[src/rtl/quick_queue_top.sv]
// FIFO work-list of (left, right) boundary pairs for the QuickQ sort engine.
// Runtime capacity is array_size, capped at DEPTH; head is read fall-through.
module quick_queue_top #(
    parameter int DEPTH = 16,
    parameter int DW    = 32
) (
    input  logic                    clk,
    input  logic                    rst,
    input  logic                    enq,
    input  logic                    deq,
    input  logic [DW-1:0]           data_lt_i,
    input  logic [DW-1:0]           data_rt_i,
    input  logic [7:0]              array_size,
    output logic [DW-1:0]           data_lt_o,
    output logic [DW-1:0]           data_rt_o,
    output logic                    empty,
    output logic                    full,
    output logic [$clog2(DEPTH):0]  count
);

    localparam int AW = $clog2(DEPTH);
    localparam int CW = AW + 1;
    localparam logic [7:0]    DEPTH8 = 8'(DEPTH);
    localparam logic [CW-1:0] DEPTHC = CW'(DEPTH);

    logic [DW-1:0] mem_lt_q [DEPTH];
    logic [DW-1:0] mem_rt_q [DEPTH];

    logic [AW-1:0] head_q, head_d;
    logic [AW-1:0] tail_q, tail_d;
    logic [CW-1:0] count_q, count_d;
    logic [CW-1:0] cap;
    logic          push_ok;
    logic          deq_ok;

    always_comb begin
        cap = DEPTHC;
        if (array_size != 8'd0 && array_size <= DEPTH8) begin
            cap = CW'(array_size);
        end
        empty   = (count_q == '0);
        // count may exceed cap after array_size is lowered; still reads as full
        full    = (count_q >= cap);
        deq_ok  = deq && !empty;
        push_ok = enq && (!full || deq_ok);

        head_d  = head_q;
        tail_d  = tail_q;
        if (push_ok) begin
            tail_d = tail_q + AW'(1);
        end
        if (deq_ok) begin
            head_d = head_q + AW'(1);
        end
        count_d = count_q + CW'(push_ok) - CW'(deq_ok);

        data_lt_o = '0;
        data_rt_o = '0;
        if (!empty) begin
            data_lt_o = mem_lt_q[head_q];
            data_rt_o = mem_rt_q[head_q];
        end
    end

    always_ff @(posedge clk or negedge rst) begin
        if (!rst) begin
            head_q  <= '0;
            tail_q  <= '0;
            count_q <= '0;
        end else begin
            head_q  <= head_d;
            tail_q  <= tail_d;
            count_q <= count_d;
        end
    end

    always_ff @(posedge clk) begin
        if (push_ok) begin
            mem_lt_q[tail_q] <= data_lt_i;
            mem_rt_q[tail_q] <= data_rt_i;
        end
    end

    assign count = count_q;

endmodule

[config.mk]
export PLATFORM = ihp-sg13g2
export DESIGN_NAME = quick_queue_top
export DESIGN_NICKNAME = d
export VERILOG_FILES = /design/src/rtl/quick_queue_top.sv
export SDC_FILE = /design/constraint.sdc
export NUM_CORES = 1
export LEC_CHECK = 0
export ABC_AREA = 1
export BUFFER_PORTS_ARGS = -buffer_cell sg13g2_buf_2
export CAP_MARGIN = 15
export CORE_AREA = 20 20 637 640
export CTS_CLUSTER_DIAMETER = 100
export DETAILED_ROUTE_END_ITERATION = 12
export DIE_AREA = 0 0 657 660
export SKIP_LAST_GASP = 1
export SYNTH_ARGS = -nofsm -noshare
export SYNTH_HDL_FRONTEND = slang
export SYNTH_SLANG_ARGS = --single-unit
[constraint.sdc]
create_clock -name clk -period 2.4 [get_ports clk]
set_input_delay 0.12 -clock clk [delete_from_list [all_inputs] [get_ports clk]]
set_output_delay 0.12 -clock clk [all_outputs]
set_load 0.1 [all_outputs]
### Word-level counts from Yosys, hierarchy flattened

Memory sizes are Yosys's and may differ from the RTL's.
Index checks and enable logic that the tools add are counted.

* multiplexer cells: 5
* reductions and logical operators: 8
* add/subtract/negate cells: 4
* order comparisons: 2

Operator list (count)
* 32-bit two-way mux: 2
* 4-bit by 1-bit adder with 4-bit output, second input constant: 2
* 8-bit by 5-bit <= comparator with 1-bit output, second input constant: 1
* 8-bit nonzero test: 1
* 5-bit by 1-bit adder with 5-bit output: 1
* 5-bit greater-or-equal comparator: 1
* 5-bit zero test: 1
* 5-bit two-way mux: 1
* 5-bit by 1-bit subtractor with 5-bit output: 1
* 1-bit logical AND: 3
* 1-bit zero test: 2
* 1-bit two-way mux: 2
* 1-bit logical OR: 1

* memory bits (writable): 1024
* word-level logic and storage cells: 24
* register bits: 13
* memories: 2
* output and inout bits: 71

Memory list
* mem_lt_q: words 16, bits a word 32, rd ports 1, clocked after memory_dff 0, write ports 1, RTL line 26 `logic [DW-1:0] mem_lt_q [DEPTH];`
* mem_rt_q: words 16, bits a word 32, rd ports 1, clocked after memory_dff 0, write ports 1, RTL line 27 `logic [DW-1:0] mem_rt_q [DEPTH];`

### Depth between registers and ports, before layout

Gate-level depths: netlist of run 1.

* word-level depth: 9
* depth in mapped cells: 19
* depth with buffers taken out: 14

### Worst setup path before layout of run 1

Ideal clock, no wire load.

* kind: flip-flop to output port
* start point: register count_q[1] (netlist: count[1])
* end point: output data_rt_o[22]
* arrival time: 1966 ps
* required time: 2280 ps
* slack: 314 ps
* stages on the path, launching flop included: 8
* path buffers: 3
* path through: dfrbpq_1 -> buf_8 -> nor2_2 -> nand2_2 -> nor3_1 -> buf_2 -> buf_1 -> a21oi_1

* cells in the longest elaborated chain, start to end: 2

RTL lines
* start, declared: RTL line 31 `logic [CW-1:0] count_q, count_d;`
* start signal, assigned: RTL line 73 `count_q <= count_d;`
* 5-bit zero test: RTL line 41 `empty = (count_q == '0);`
* net empty: RTL line 16 `output logic empty,`
* 32-bit two-way mux: RTL line 59 `if (!empty) begin`
* end, declared: RTL line 15 `output logic [DW-1:0] data_rt_o,`

The timed path passes the listed nets, and every way through them passes these cells.

### Final worst setup path of run 1

* start point: register count_q[1] (netlist: count[1])
* end point: output data_rt_o[2]

* cells in the longest elaborated chain, start to end: 2

RTL lines (RTL line)
* 5-bit zero test: 41
* 32-bit two-way mux: 59

No other way between the ends.

==> flow_results.org, run 1 <==
** Worst setup path
- For the worst setup path, the data required time is 2.28 ns.
- STA classifies the critical path startpoint as a flop.
- In this run the worst path has a maximum fanout of 8.
- Data arrival time of the critical path :: 2.11 ns
- Nature of the critical path endpoint :: output port
- By startpoint and endpoint, the worst setup path is classified as reg2out.
- The worst register-to-register path has a setup slack of 0.34 ns.

** Timing
- Hold Violations, Final :: 0
- The final max-slew violation count is 0.
- Final hold analysis gives a worst-case slack of between 0.06 and 0.07 ns.
- The smallest clock period supported by the final layout is computed as 2.23 ns.
- Part of the cycle the worst path needs :: 93.1%
- Setup violations remaining at the end of the flow were counted as 0.
- Static timing analysis puts the maximum clock frequency at 448 MHz.
- For the pin with the worst max-slew slack, the measured transition is 0.476 ns.
- Setup repair after global routing could not meet its margin everywhere.
- Worst rel slew slack :: about four fifths
- Between clock sinks in the finished design, the worst skew comes to 0.0244 ns.
- The number of max-fanout violations in the final report is 1.

** Clock network
- H-tree depth reported by CTS :: 5
- The number of clock buffers added by TritonCTS is 182.
- Number of buffers inserted to repair setup after CTS :: 0
- Clock-pin slew was measured on the worst setup and hold paths at 0.02 ns.
- No sink is reached through more buffers than the 4 on the longest clock path.
- TritonCTS clock tree :: done
- The tree built by TritonCTS fans out to roughly 1000 sinks.
- The tree is rooted in a sg13g2_buf_16.
- Skew-Pair Late Insertion Delay :: 0.44 ns

** Cells and area
- End-of-flow core utilization :: approximately 30%
- Excluding fillers, the count of instances in the completed layout stands at 7168.
- The library cell used most frequently in the layout, excluding fill and tap cells, is sg13g2_dfrbpq_1.
- Highest-count cells in the layout ignoring fill and taps :: sg13g2_dfrbpq_1, sg13g2_o21ai_1, sg13g2_tiehi, sg13g2_nand2_1, sg13g2_nand3_1
- Final nets :: a little over 7000
- Of the cells placed in the final design, the portion with a size suffix greater than 1 is 14.2%.
- The finished cells cover around 0.11 mm².
- The number of antenna diodes in the final layout is 0.
- From synthesis to final layout, the design area changed by 19.5%.

** Drt
- Post-DRT Antenna Nets :: 0
- The final route contains 41841 vias.
- Drt first-iter violations :: 2255
- Wires add up to 213000 µm.
- After detailed routing, the average wire length per cell comes to 29.7 µm.
- In the routed layout, each cell is associated on average with a via count of between 5 and 6.
- After detailed routing, the number of remaining DRC violations is 0.
- Pre-antenna DRT Iters :: 5

** Synthesis
- The cell count after synthesis came out at approximately 5400.
- For this run, the number of Yosys warnings is 1.
- Netlist Area Pre-Place :: 0.0949 mm²
- Proportion of synthesized chip area in sequential cells :: 53.6%
- Ranked by total cell area, the synthesized netlist is headed by sg13g2_dfrbpq_1, sg13g2_o21ai_1, sg13g2_nand2_1.
- Distinct cell type count after synthesis :: 29
- Summed over its instances, the top area cell type makes up roughly 54% of the synthesized netlist area.
- Top cell type by total area after synthesis :: sg13g2_dfrbpq_1
- Average size of a mapped cell :: 17.6 µm²
- Synthesized flop and latch total :: between 1000 and 1500

** Global route
- Wire length of the first global-routing pass :: about 320000 µm
- Entering global routing, the biggest net connects 17 pins.
- Initial antenna violation count :: 2
- GR Overflow Total :: 0
- Total Routing Usage GR :: 6.13%
- Via count of the first global-routing pass :: 42135

** Outcome
- The final reports fail on max-fanout violations.
- The run finished, with violations left.

** Power
- Dividing total power by cell area gives a power density of 737 mW/mm².
- Reported leakage power :: around 17000 nW
- Summing internal, switching and leakage power gives about 84 mW.
- VDD sags by at most roughly 17000 µV.

** Place
- Final weighted congestion in routability-driven placement :: 0.477
- Total cell area at the placement stage :: 0.103 mm²
- Port-buffer cells :: 146
- Detailed placement finished with a half-perimeter wire length of about 160000 µm.
- Counting tap cells, the placed design contains a total of 6912 instances.

** Floorplan
- Across the placement rows, the number of tap cells is 0.
- The die is around 660 µm tall.
- For this configuration, the core starts out at a cell density of 25.0%.
- Std cell rows :: between 150 and 200
- Boundary Pins :: 147
- The floorplan step defined a core boundary enclosing about 0.38 mm².
- Die footprint :: 0.434 mm²
- Die X :: 657 µm

** Run
- The tool flagged a number of max-cap violations equal to 0.

** Worst hold path
- Worst min-delay path category :: in2reg
## layer usage
metal / wire length (µm) / up-vias / GRT usage [%]
Metal5: 100 / - / 0
Metal3: 96000 / 938 / 10.1
Metal4: 6760 / 15 / 0.113
Metal2: 110000 / 19415 / 14.7
Metal1: - / 21473 / -
## area by class of cell
class,instances,area (µm²)
timing repair buffer,1059,12100
clock inverter,4,32.7
fill,24992,267000
inverter,86,492
tie,1024,7430
multi-input combinational,3766,33900
sequential,1037,50800
clock buffer,192,8620
## registers in the layout (all words and copies together), names as in the netlist
register,flops
count,5
mem_lt_q,512
mem_rt_q,512
tail_q,4
head_q,4
## synthesized netlist by cell type (all sizes together)
cell type     n
nor3          8
nand2b      508
a22oi        92
a21o          3
tiehi         1
nor2         11
buf         512
o21ai      1027
a221oi        3
xnor2         8
nor2b         4
nand3       633
nand3b        4
a21oi       230
mux2          3
inv          86
dfrbpq     1037
nand4         4
nand2      1228
## final timing paths
check,start,to,cells after the start
hold / removal,data_rt_i[20],mem_rt_q[9][20]$_DFFE_PP_,3
hold reg to reg,mem_rt_q[5][3]$_DFFE_PP_,mem_rt_q[5][3]$_DFFE_PP_,2
min in group asynchronous,rst,count[2]$_DFF_PN0_,2
setup / recovery,count[1]$_DFF_PN0_,data_rt_o[2],9
max in group asynchronous,rst,tail_q[0]$_DFFE_PN0P_,3
setup reg to reg,count[0]$_DFF_PN0_,mem_lt_q[15][21]$_DFFE_PP_,15
## report_power, final
| part | switching (mW) | internal, mW |
|---|---|---|
| clock network | 5.59 | 11.5 |
| logic | 17.0 | 12.3 |
| registers | 2.94 | 34.2 |
## per-stage QoR
stage | setup TNS, ns | setup slack [ns]
2_1_floorplan | 0 | 0.314
5_1_grt | -0.566 | -0.0666
6_report | 0 | 0.167
4_1_cts | -0.120 | -0.0261
3_5_place_dp | 0 | 0.214
3_3_place_gp | 0 | 0.222
## cell families after synthesis
| logic type | Yosys count | synth area share (%) |
|---|---|---|
| buffers and inverters | 598 | 11.0 |
| multiplexers | 3 | 0.0574 |
| AO/OA/AOI/OAI | 1355 | 13.2 |
| flip-flops | 1037 | 53.6 |
| XOR/XNOR | 8 | 0.122 |
| AND/OR/NAND/NOR | 2400 | 22.1 |
| other | 1 | 0.00765 |
## worst max-delay path, stage by stage, from the launching register on
cell and delay, ns:
sg13g2_dfrbpq_1 0.24, sg13g2_nor2_2 0.11, sg13g2_nand2_2 0.06, sg13g2_nor3_1 0.14, sg13g2_buf_2 0.22, sg13g2_buf_2 0.19
sg13g2_buf_2 0.21, sg13g2_buf_2 0.22, sg13g2_a21oi_1 0.16, sg13g2_buf_16 0.14
## what timing repair did
action / in CTS / in global routing
pin swaps: 3 / 6
endpoints found under the setup margin: 55 / 60
hold buffers: 60 / 0
gates resized for setup: 51 / 55
endpoints found under the hold margin: 167 / 0
Power figures use the tool's default switching activity.
==> run 2: changes to the inputs <==
==> constraint.sdc (replaced) <==
create_clock -name clk -period 2.7 [get_ports clk]
set_input_delay 0.135 -clock clk [delete_from_list [all_inputs] [get_ports clk]]
set_output_delay 0.135 -clock clk [all_outputs]
set_load 0.1 [all_outputs]
==> flow_results.org, run 2 (synthesis gave the netlist of run 1 again) <==
** Outcome
- Outcome :: complete, but fails checks (unchanged)
- Violated checks: max-fanout violations (unchanged).

** Place
- The half-perimeter wire length after placement came to 162000 µm (was 163000 µm).
- Final weighted congestion in routability-driven placement :: 0.470 (was 0.477)
- The number of input and output port buffers inserted was 146 (unchanged).
- Setup slack at placement :: 0.227 ns (was 0.214 ns)
- The placement-stage cell area is 0.103 mm² (about the same).

** Timing
- Subtracting the final worst setup slack from the clock period gives 2.47 ns.
- The count of final hold-check violations came to 0 (unchanged).
- The slew of the pin with the lowest slew margin was 0.618 ns (was 0.476 ns).
- The final max-slew violation count is 0 (unchanged).
- Total of endpoints with negative setup slack in the final report :: 0 (unchanged)
- Maximum operating frequency :: about 400 MHz
- Worst rel slew slack :: 75.4% (was 81.0%)
- Post-layout worst setup margin :: 0.227 ns (was 0.167 ns)
- Final worst clock skew :: 0.0176 ns (was 0.0244 ns)
- Setup repair after global routing missed its margin :: yes (unchanged)
- Dividing the final minimum period by the clock period gives 91.6%.
- Number of max-fanout violations in the final report :: 1 (unchanged)

** Clock network
- The maximum buffer depth of the clock tree was 4 (unchanged).
- Worst-path clk slew :: 0.03 ns (was 0.02 ns)
- Clock Root Buffer :: sg13g2_buf_16 (unchanged)
- The clock net sink count was 1037 (unchanged).
- Number of buffers inserted to repair setup after CTS :: 0 (unchanged)
- H-tree depth reported by CTS :: 5 (unchanged)
- The CTS tree is done (unchanged).
- The clock buffer count from CTS is 181 (was 182).
- The clock insertion delay at the later pin of the skew report was 0.42 ns (was 0.44 ns).

** Run
- Number of max-cap violations :: 0 (unchanged)

** Floorplan
- Die X :: 657 µm (unchanged)
- The core footprint is 0.380 mm² (unchanged).
- Std cell rows :: 163 (unchanged)
- The number of I/O pins was 147 (unchanged).
- The initial standard-cell utilization of the core is 25.0% (unchanged).
- Tapcell count :: 0 (unchanged)
- Die footprint :: 0.434 mm² (unchanged)
- Die Y-Extent :: 660 µm (unchanged)

** Worst setup path
- Worst stage delay on the critical path :: 0.23 ns (was 0.24 ns)
- The kind of critical path is reg2out (unchanged).
- Nature of the critical path endpoint :: output port (unchanged)
- Worst path cell trace: inv_1 -> nor2_1 -> buf_8 -> buf_1 -> buf_2 -> buf_1 -> a21oi_1 -> nand3_1 -> nand3_1 -> a21oi_1 -> buf_16 (was nor2_2 -> nand2_2 -> nor3_1 -> buf_2 -> buf_2 -> buf_2 -> buf_2 -> a21oi_1 -> buf_16).
- Element type at the critical path start :: flop (unchanged)
- The endpoint arrival time on the critical path was 2.34 ns (was 2.11 ns).
- The buffers plus inverters on the worst setup path came to 6 (was 5).
- Cell type of the slowest stage on the worst timing path :: sg13g2_a21oi_1 (was sg13g2_dfrbpq_1)
- The dominant delay contributor by cell family on the critical path is buffers and inverters (unchanged).
- Worst-path fanout max :: 8 (unchanged)
- The endpoint required time on the critical path came to 2.57 ns (was 2.28 ns).

** Drt
- Pre-antenna DRT Iters :: 5 (unchanged)
- The average wire per cell in the routed design is 29.6 µm (was 29.7 µm).
- The routed wire length was 211000 µm (was 213000 µm).
- Post-DRT Antenna Nets :: 0 (unchanged)
- Via Count :: 41764 (was 41841)
- Vias/cell :: 5.85 (was 5.84)
- The first-iteration detailed-routing DRC count came to 2307 (was 2255).
- The number of remaining DRC errors was 0 (unchanged).

** Cells and area
- Highest-count cells in the layout ignoring fill and taps: sg13g2_dfrbpq_1, sg13g2_o21ai_1, sg13g2_tiehi, sg13g2_nand2_1, sg13g2_buf_1 (was sg13g2_dfrbpq_1, sg13g2_o21ai_1, sg13g2_tiehi, sg13g2_nand2_1, sg13g2_nand3_1).
- The count of fill cells added during filler insertion is 25131 (was 24992).
- Most frequent standard cell in the layout excluding fill and tap cells :: sg13g2_dfrbpq_1 (unchanged)
- Antenna diode count :: 0 (unchanged)
- Final nets :: 7213 (was 7232)
- The cell area after layout was 0.112 mm² (was 0.113 mm²).
- Area overhead of the layout relative to synthesis :: 18.5% (was 19.5%)
- Share of layout cells above drive strength 1 :: 12.7% (was 14.2%)

** Power
- The worst vdd rail ir drop is 52200 µV (was 16800 µV).
- The static leakage was 17400 nW (about the same).
- The power density over cell area is 656 mW/mm² (was 737 mW/mm²).

** Worst hold path
- The worst min-delay path category is in2reg (unchanged).

** Global route
- GR Overflow Total :: 0 (unchanged)
- The total routing resource utilization after global routing is 6.11% (was 6.13%).
- The pin count of the biggest net entering global routing is 17 (unchanged).
- The initial antenna violation count was 2 (unchanged).
- Via count of the first global-routing pass :: 42210 (was 42135)
- Wire length of the first global-routing pass :: 314000 µm (was 316000 µm)
-- run 2: worst min-delay path, cell delays in order --
cell and delay (ns):
sg13g2_buf_2 0.06, sg13g2_inv_1 0.12, sg13g2_o21ai_1 0.09
-- run 2: final timing paths --
path                                            from                         end  slack (ns)  cells past startpoint
max                            head_q[1]$_DFFE_PN0P_                data_lt_o[5]        0.23                     11
min in group asynchronous                        rst          count[2]$_DFF_PN0_        0.31                      2
min reg2reg                mem_rt_q[4][15]$_DFFE_PP_   mem_rt_q[4][15]$_DFFE_PP_        0.28                      2
max reg2reg                       count[1]$_DFF_PN0_   mem_lt_q[7][26]$_DFFE_PP_        0.32                     16
min                                    data_lt_i[18]  mem_lt_q[10][18]$_DFFE_PP_        0.03                      3
max in group asynchronous                        rst       tail_q[0]$_DFFE_PN0P_        1.96                      3
-- run 2: through the flow --
| stage | hold WS (ns) | setup TNS, ns | util, % | power, mW | cells |
|---|---|---|---|---|---|
| global route | 0.0230 | -0.0675 | 29.6 | 77.3 | 7145 |
| floorplan | 0.232 | 0 | - | 48.4 | 6425 |
| finish | 0.0326 | 0 | 29.6 | 73.7 | 7145 |
| global placement | 0.275 | 0 | 27.1 | 58.3 | 6898 |
| detailed placement | 0.279 | 0 | 27.1 | 58.9 | 6899 |
| CTS | 0.00441 | -0.0154 | 29.6 | 74.1 | 7145 |
-- run 2: routing by layer --
| layer | vias to the layer above | wire length, µm | track usage [%] | part of all wire (%) |
|---|---|---|---|---|
| Metal1 | 21414 | - | - | - |
| Metal2 | 19329 | 110000 | 14.8 | 52 |
| Metal3 | 1009 | 93700 | 9.95 | 44 |
| Metal4 | 12 | 7380 | 0.114 | 3.5 |
| Metal5 | - | 127 | 0 | 0.060 |
-- run 2: repair_timing --
action	4_1_cts	5_1_grt
hold endpoints to repair	149	0
gates resized for setup	9	29
pin swaps	0	4
endpoints found under the setup margin	21	43
hold buffers	55	0
-- run 2: power breakdown --
| part | switching, mW | internal [mW] |
|---|---|---|
| sequential | 2.55 | 30.4 |
| clock | 4.93 | 10.1 |
| combinational | 15.0 | 10.8 |
-- run 2: final cells by class --
type                            count  area, µm²  share of cell area [%]
Inverter                           86        486                   0.433
Tie cell                         1024       7430                    6.61
Sequential cell                  1037      50800                    45.2
Clock inverter                      3       23.6                  0.0210
Timing Repair Buffer             1041      11500                    10.2
Clock buffer                      188       8480                    7.55
Multi-Input combinational cell   3766      33700                    30.0
==> run 3: changes to the inputs <==
--- a/config.mk
+++ b/config.mk
@@ -8,10 +8,12 @@
 export ABC_AREA = 1
 export BUFFER_PORTS_ARGS = -buffer_cell sg13g2_buf_2
 export CAP_MARGIN = 15
-export CORE_AREA = 20 20 637 640
+export CORE_AREA = 18 18 635 638
+export CTS_BUF_LIST = sg13g2_buf_2 sg13g2_buf_4 sg13g2_buf_8
 export CTS_CLUSTER_DIAMETER = 100
 export DETAILED_ROUTE_END_ITERATION = 12
-export DIE_AREA = 0 0 657 660
+export DIE_AREA = 0 0 653 656
+export SKIP_CTS_REPAIR_TIMING = 1
 export SKIP_LAST_GASP = 1
 export SYNTH_ARGS = -nofsm -noshare
 export SYNTH_HDL_FRONTEND = slang
==> flow_results.org, run 3 (synthesis gave the netlist of run 1 again) <==
** Outcome
- Outcome :: complete, but fails checks (unchanged)
- Violated checks: max-fanout violations (unchanged).

** Clock network
- The maximum buffer depth of the clock tree came to 4 (unchanged).
- Number of CTS-inserted buffers :: 181 (unchanged)
- Clock Root Buffer :: sg13g2_buf_8 (was sg13g2_buf_16)
- The clock net sink count came to 1037 (unchanged).
- TritonCTS clock tree :: done (unchanged)
- The clock edge transition at the registers on the reported setup and hold paths is 0.03 ns (about the same).
- The H-tree depth reported by CTS is 5 (unchanged).
- Skew-Pair Late Insertion Delay :: 0.48 ns (was 0.42 ns)

** Worst setup path
- Worst endpoint required time :: 2.57 ns (about the same)
- Worst-path fanout max :: 8 (unchanged)
- Element type at the critical path start :: flop (unchanged)
- The launch point of the critical path was head_q[0]$_DFFE_PN0P_ (was head_q[1]$_DFFE_PN0P_).
- Launch point of the worst reg-to-reg path :: count[0]$_DFF_PN0_ (was count[1]$_DFF_PN0_)
- Setup Crit Path Kind :: reg2out (unchanged)
- Data arrival time of the critical path :: 2.32 ns (was 2.34 ns)
- Nature of the critical path endpoint :: output port (unchanged)

** Timing
- Part of the cycle the worst path needs :: 90.7% (was 91.6%)
- The number of max-fanout violations in the final report came to 1 (unchanged).
- The worst clock skew came to 0.0222 ns (was 0.0176 ns).
- The setup total negative slack was 0 ns (unchanged).
- The post-layout minimum cycle time is 2.45 ns (was 2.47 ns).
- Worst-Margin Slew :: 0.463 ns (was 0.618 ns)
- Maximum operating frequency :: 408 MHz (was 404 MHz)
- Setup repair after global routing missed its margin: yes (unchanged).
- Slew Limit Fails :: 0 (unchanged)
- The count of final hold-check violations is 0 (unchanged).
- Total of endpoints with negative setup slack in the final report :: 0 (unchanged)
- Fin Hold WS :: 0.0236 ns (was 0.0326 ns)
- Post-layout worst setup margin :: 0.250 ns (was 0.227 ns)
- Worst rel slew slack :: 81.5% (was 75.4%)

** Global route
- Via count of the first global-routing pass :: 41790 (was 42210)
- Total Routing Usage GR :: 6.03% (was 6.11%)
- The initial antenna violation count is 1 (was 2).
- Maximum number of pins on one net before global-route repair :: 17 (unchanged)
- The global-route wire length before repair was 308000 µm (was 314000 µm).
- GR Overflow Total :: 0 (unchanged)

** Cells and area
- # fillers :: 25461 (was 25131)
- Highest-count cells in the layout ignoring fill and taps: sg13g2_dfrbpq_1, sg13g2_o21ai_1, sg13g2_tiehi, sg13g2_nand2_1, sg13g2_buf_1 (unchanged).
- Final nets :: 7192 (was 7213)
- Most frequent standard cell in the layout excluding fill and tap cells :: sg13g2_dfrbpq_1 (unchanged)
- Antenna diode count :: 0 (unchanged)
- The share of final-layout standard cells stronger than drive strength 1 came to 12.5% (was 12.7%).
- The signed area change from the synthesized netlist to the final layout came to 13.8% (was 18.5%).

** Power
- The worst vdd rail ir drop was 33900 µV (was 52200 µV).
- The static leakage came to 17500 nW (was 17400 nW).
- The total power came to 67.5 mW (was 73.7 mW).
- Pwr per Cell Area :: 625 mW/mm² (was 656 mW/mm²)

** Floorplan
- The total number of tap cells is 0 (unchanged).
- Die X :: 653 µm (was 657 µm)
- The count of standard-cell rows came to 163 (unchanged).
- The initial standard-cell utilization of the core was 25.0% (about the same).
- The number of I/O pins was 147 (unchanged).
- Core Box Area :: 0.380 mm² (about the same)
- The die span in y is 656 µm (was 660 µm).
- The total die area is 0.428 mm² (was 0.434 mm²).

** Place
- The last weighted congestion value of the routability-driven placer came to 0.454 (was 0.470).
- The minimum setup slack after placement was 0.306 ns (was 0.227 ns).
- The half-perimeter wire length after placement came to 158000 µm (was 162000 µm).
- Port-buffer cells :: 146 (unchanged)

** Drt
- Post-DRT Antenna Nets :: 0 (unchanged)
- The routed wire length was 206000 µm (was 211000 µm).
- Vias/cell :: 5.82 (was 5.85)
- The number of remaining DRC errors is 0 (unchanged).
- The average wire per cell in the routed design was 28.9 µm (was 29.6 µm).
- Via Count :: 41449 (was 41764)
- The first-iteration detailed-routing DRC count is 2335 (was 2307).
- The length of the first detailed-routing pass in iterations is 5 (unchanged).

** Worst hold path
- The worst min-delay path category is in2reg (unchanged).
- Start point of the worst hold path :: data_lt_i[4] (was data_lt_i[18])

** Run
- Number of max-cap violations :: 0 (unchanged)
## run 3: power by group
part | internal, mW | switching [mW]
combinational | 10.6 | 14.8
clock | 5.10 | 4.05
sequential | 30.3 | 2.55
total | 46.1 | 21.4
## run 3: area by class of cell
cell class / instances / area (µm²) / share of cell area, %
sequential: 1037 / 50800 / 47.0
multi-input combinational: 3766 / 33800 / 31.3
timing repair buffer: 1020 / 11000 / 10.2
tie: 1024 / 7430 / 6.88
clock buffer: 186 / 4390 / 4.06
inverter: 86 / 492 / 0.455
clock inverter: 4 / 39.9 / 0.0370
## run 3: layer usage
layer | GRT usage, % | routed length [µm] | share of wire (%) | up-vias
Metal5 | 0 | 11 | 0.0053 | -
Metal1 | - | - | - | 21377
Metal3 | 9.96 | 92600 | 45 | 858
Metal2 | 14.4 | 107000 | 52 | 19210
Metal4 | 0.113 | 6680 | 3.2 | 4
## run 3: path summary, 6_finish.rpt
| path | slack, ns | depth (start not counted) | to |
|---|---|---|---|
| worst max-delay path | 0.25 | 11 | data_lt_o[2] |
| worst max register to register | 0.41 | 16 | mem_lt_q[13][24]$_DFFE_PP_ |
| max in group asynchronous | 2.06 | 3 | tail_q[2]$_DFFE_PN0P_ |
| worst min register to register | 0.29 | 2 | mem_lt_q[12][5]$_DFFE_PP_ |
| worst min-delay path | 0.02 | 3 | mem_lt_q[2][4]$_DFFE_PP_ |
| min in group asynchronous | 0.26 | 2 | count[1]$_DFF_PN0_ |
## run 3: per-stage QoR
stage               cell area [µm²]  utilization, %  cells
detailed placement           102000            26.9   6870
global route                 108000            28.4   7123
global placement             102000            26.9   6870
finish                       108000            28.4   7123
CTS                          107000            28.1   7060
floorplan                    102000               -   6425
## run 3: worst max-delay path: stages (launching register included)
cell and delay, ns:
sg13g2_dfrbpq_1 0.26, sg13g2_nand2_2 0.18, sg13g2_inv_4 0.13, sg13g2_buf_2 0.18, sg13g2_buf_2 0.19, sg13g2_buf_1 0.13, sg13g2_buf_1 0.17, sg13g2_a21oi_1 0.10
sg13g2_nand3_1 0.06, sg13g2_nand3_1 0.07, sg13g2_a21oi_1 0.22, sg13g2_buf_16 0.15
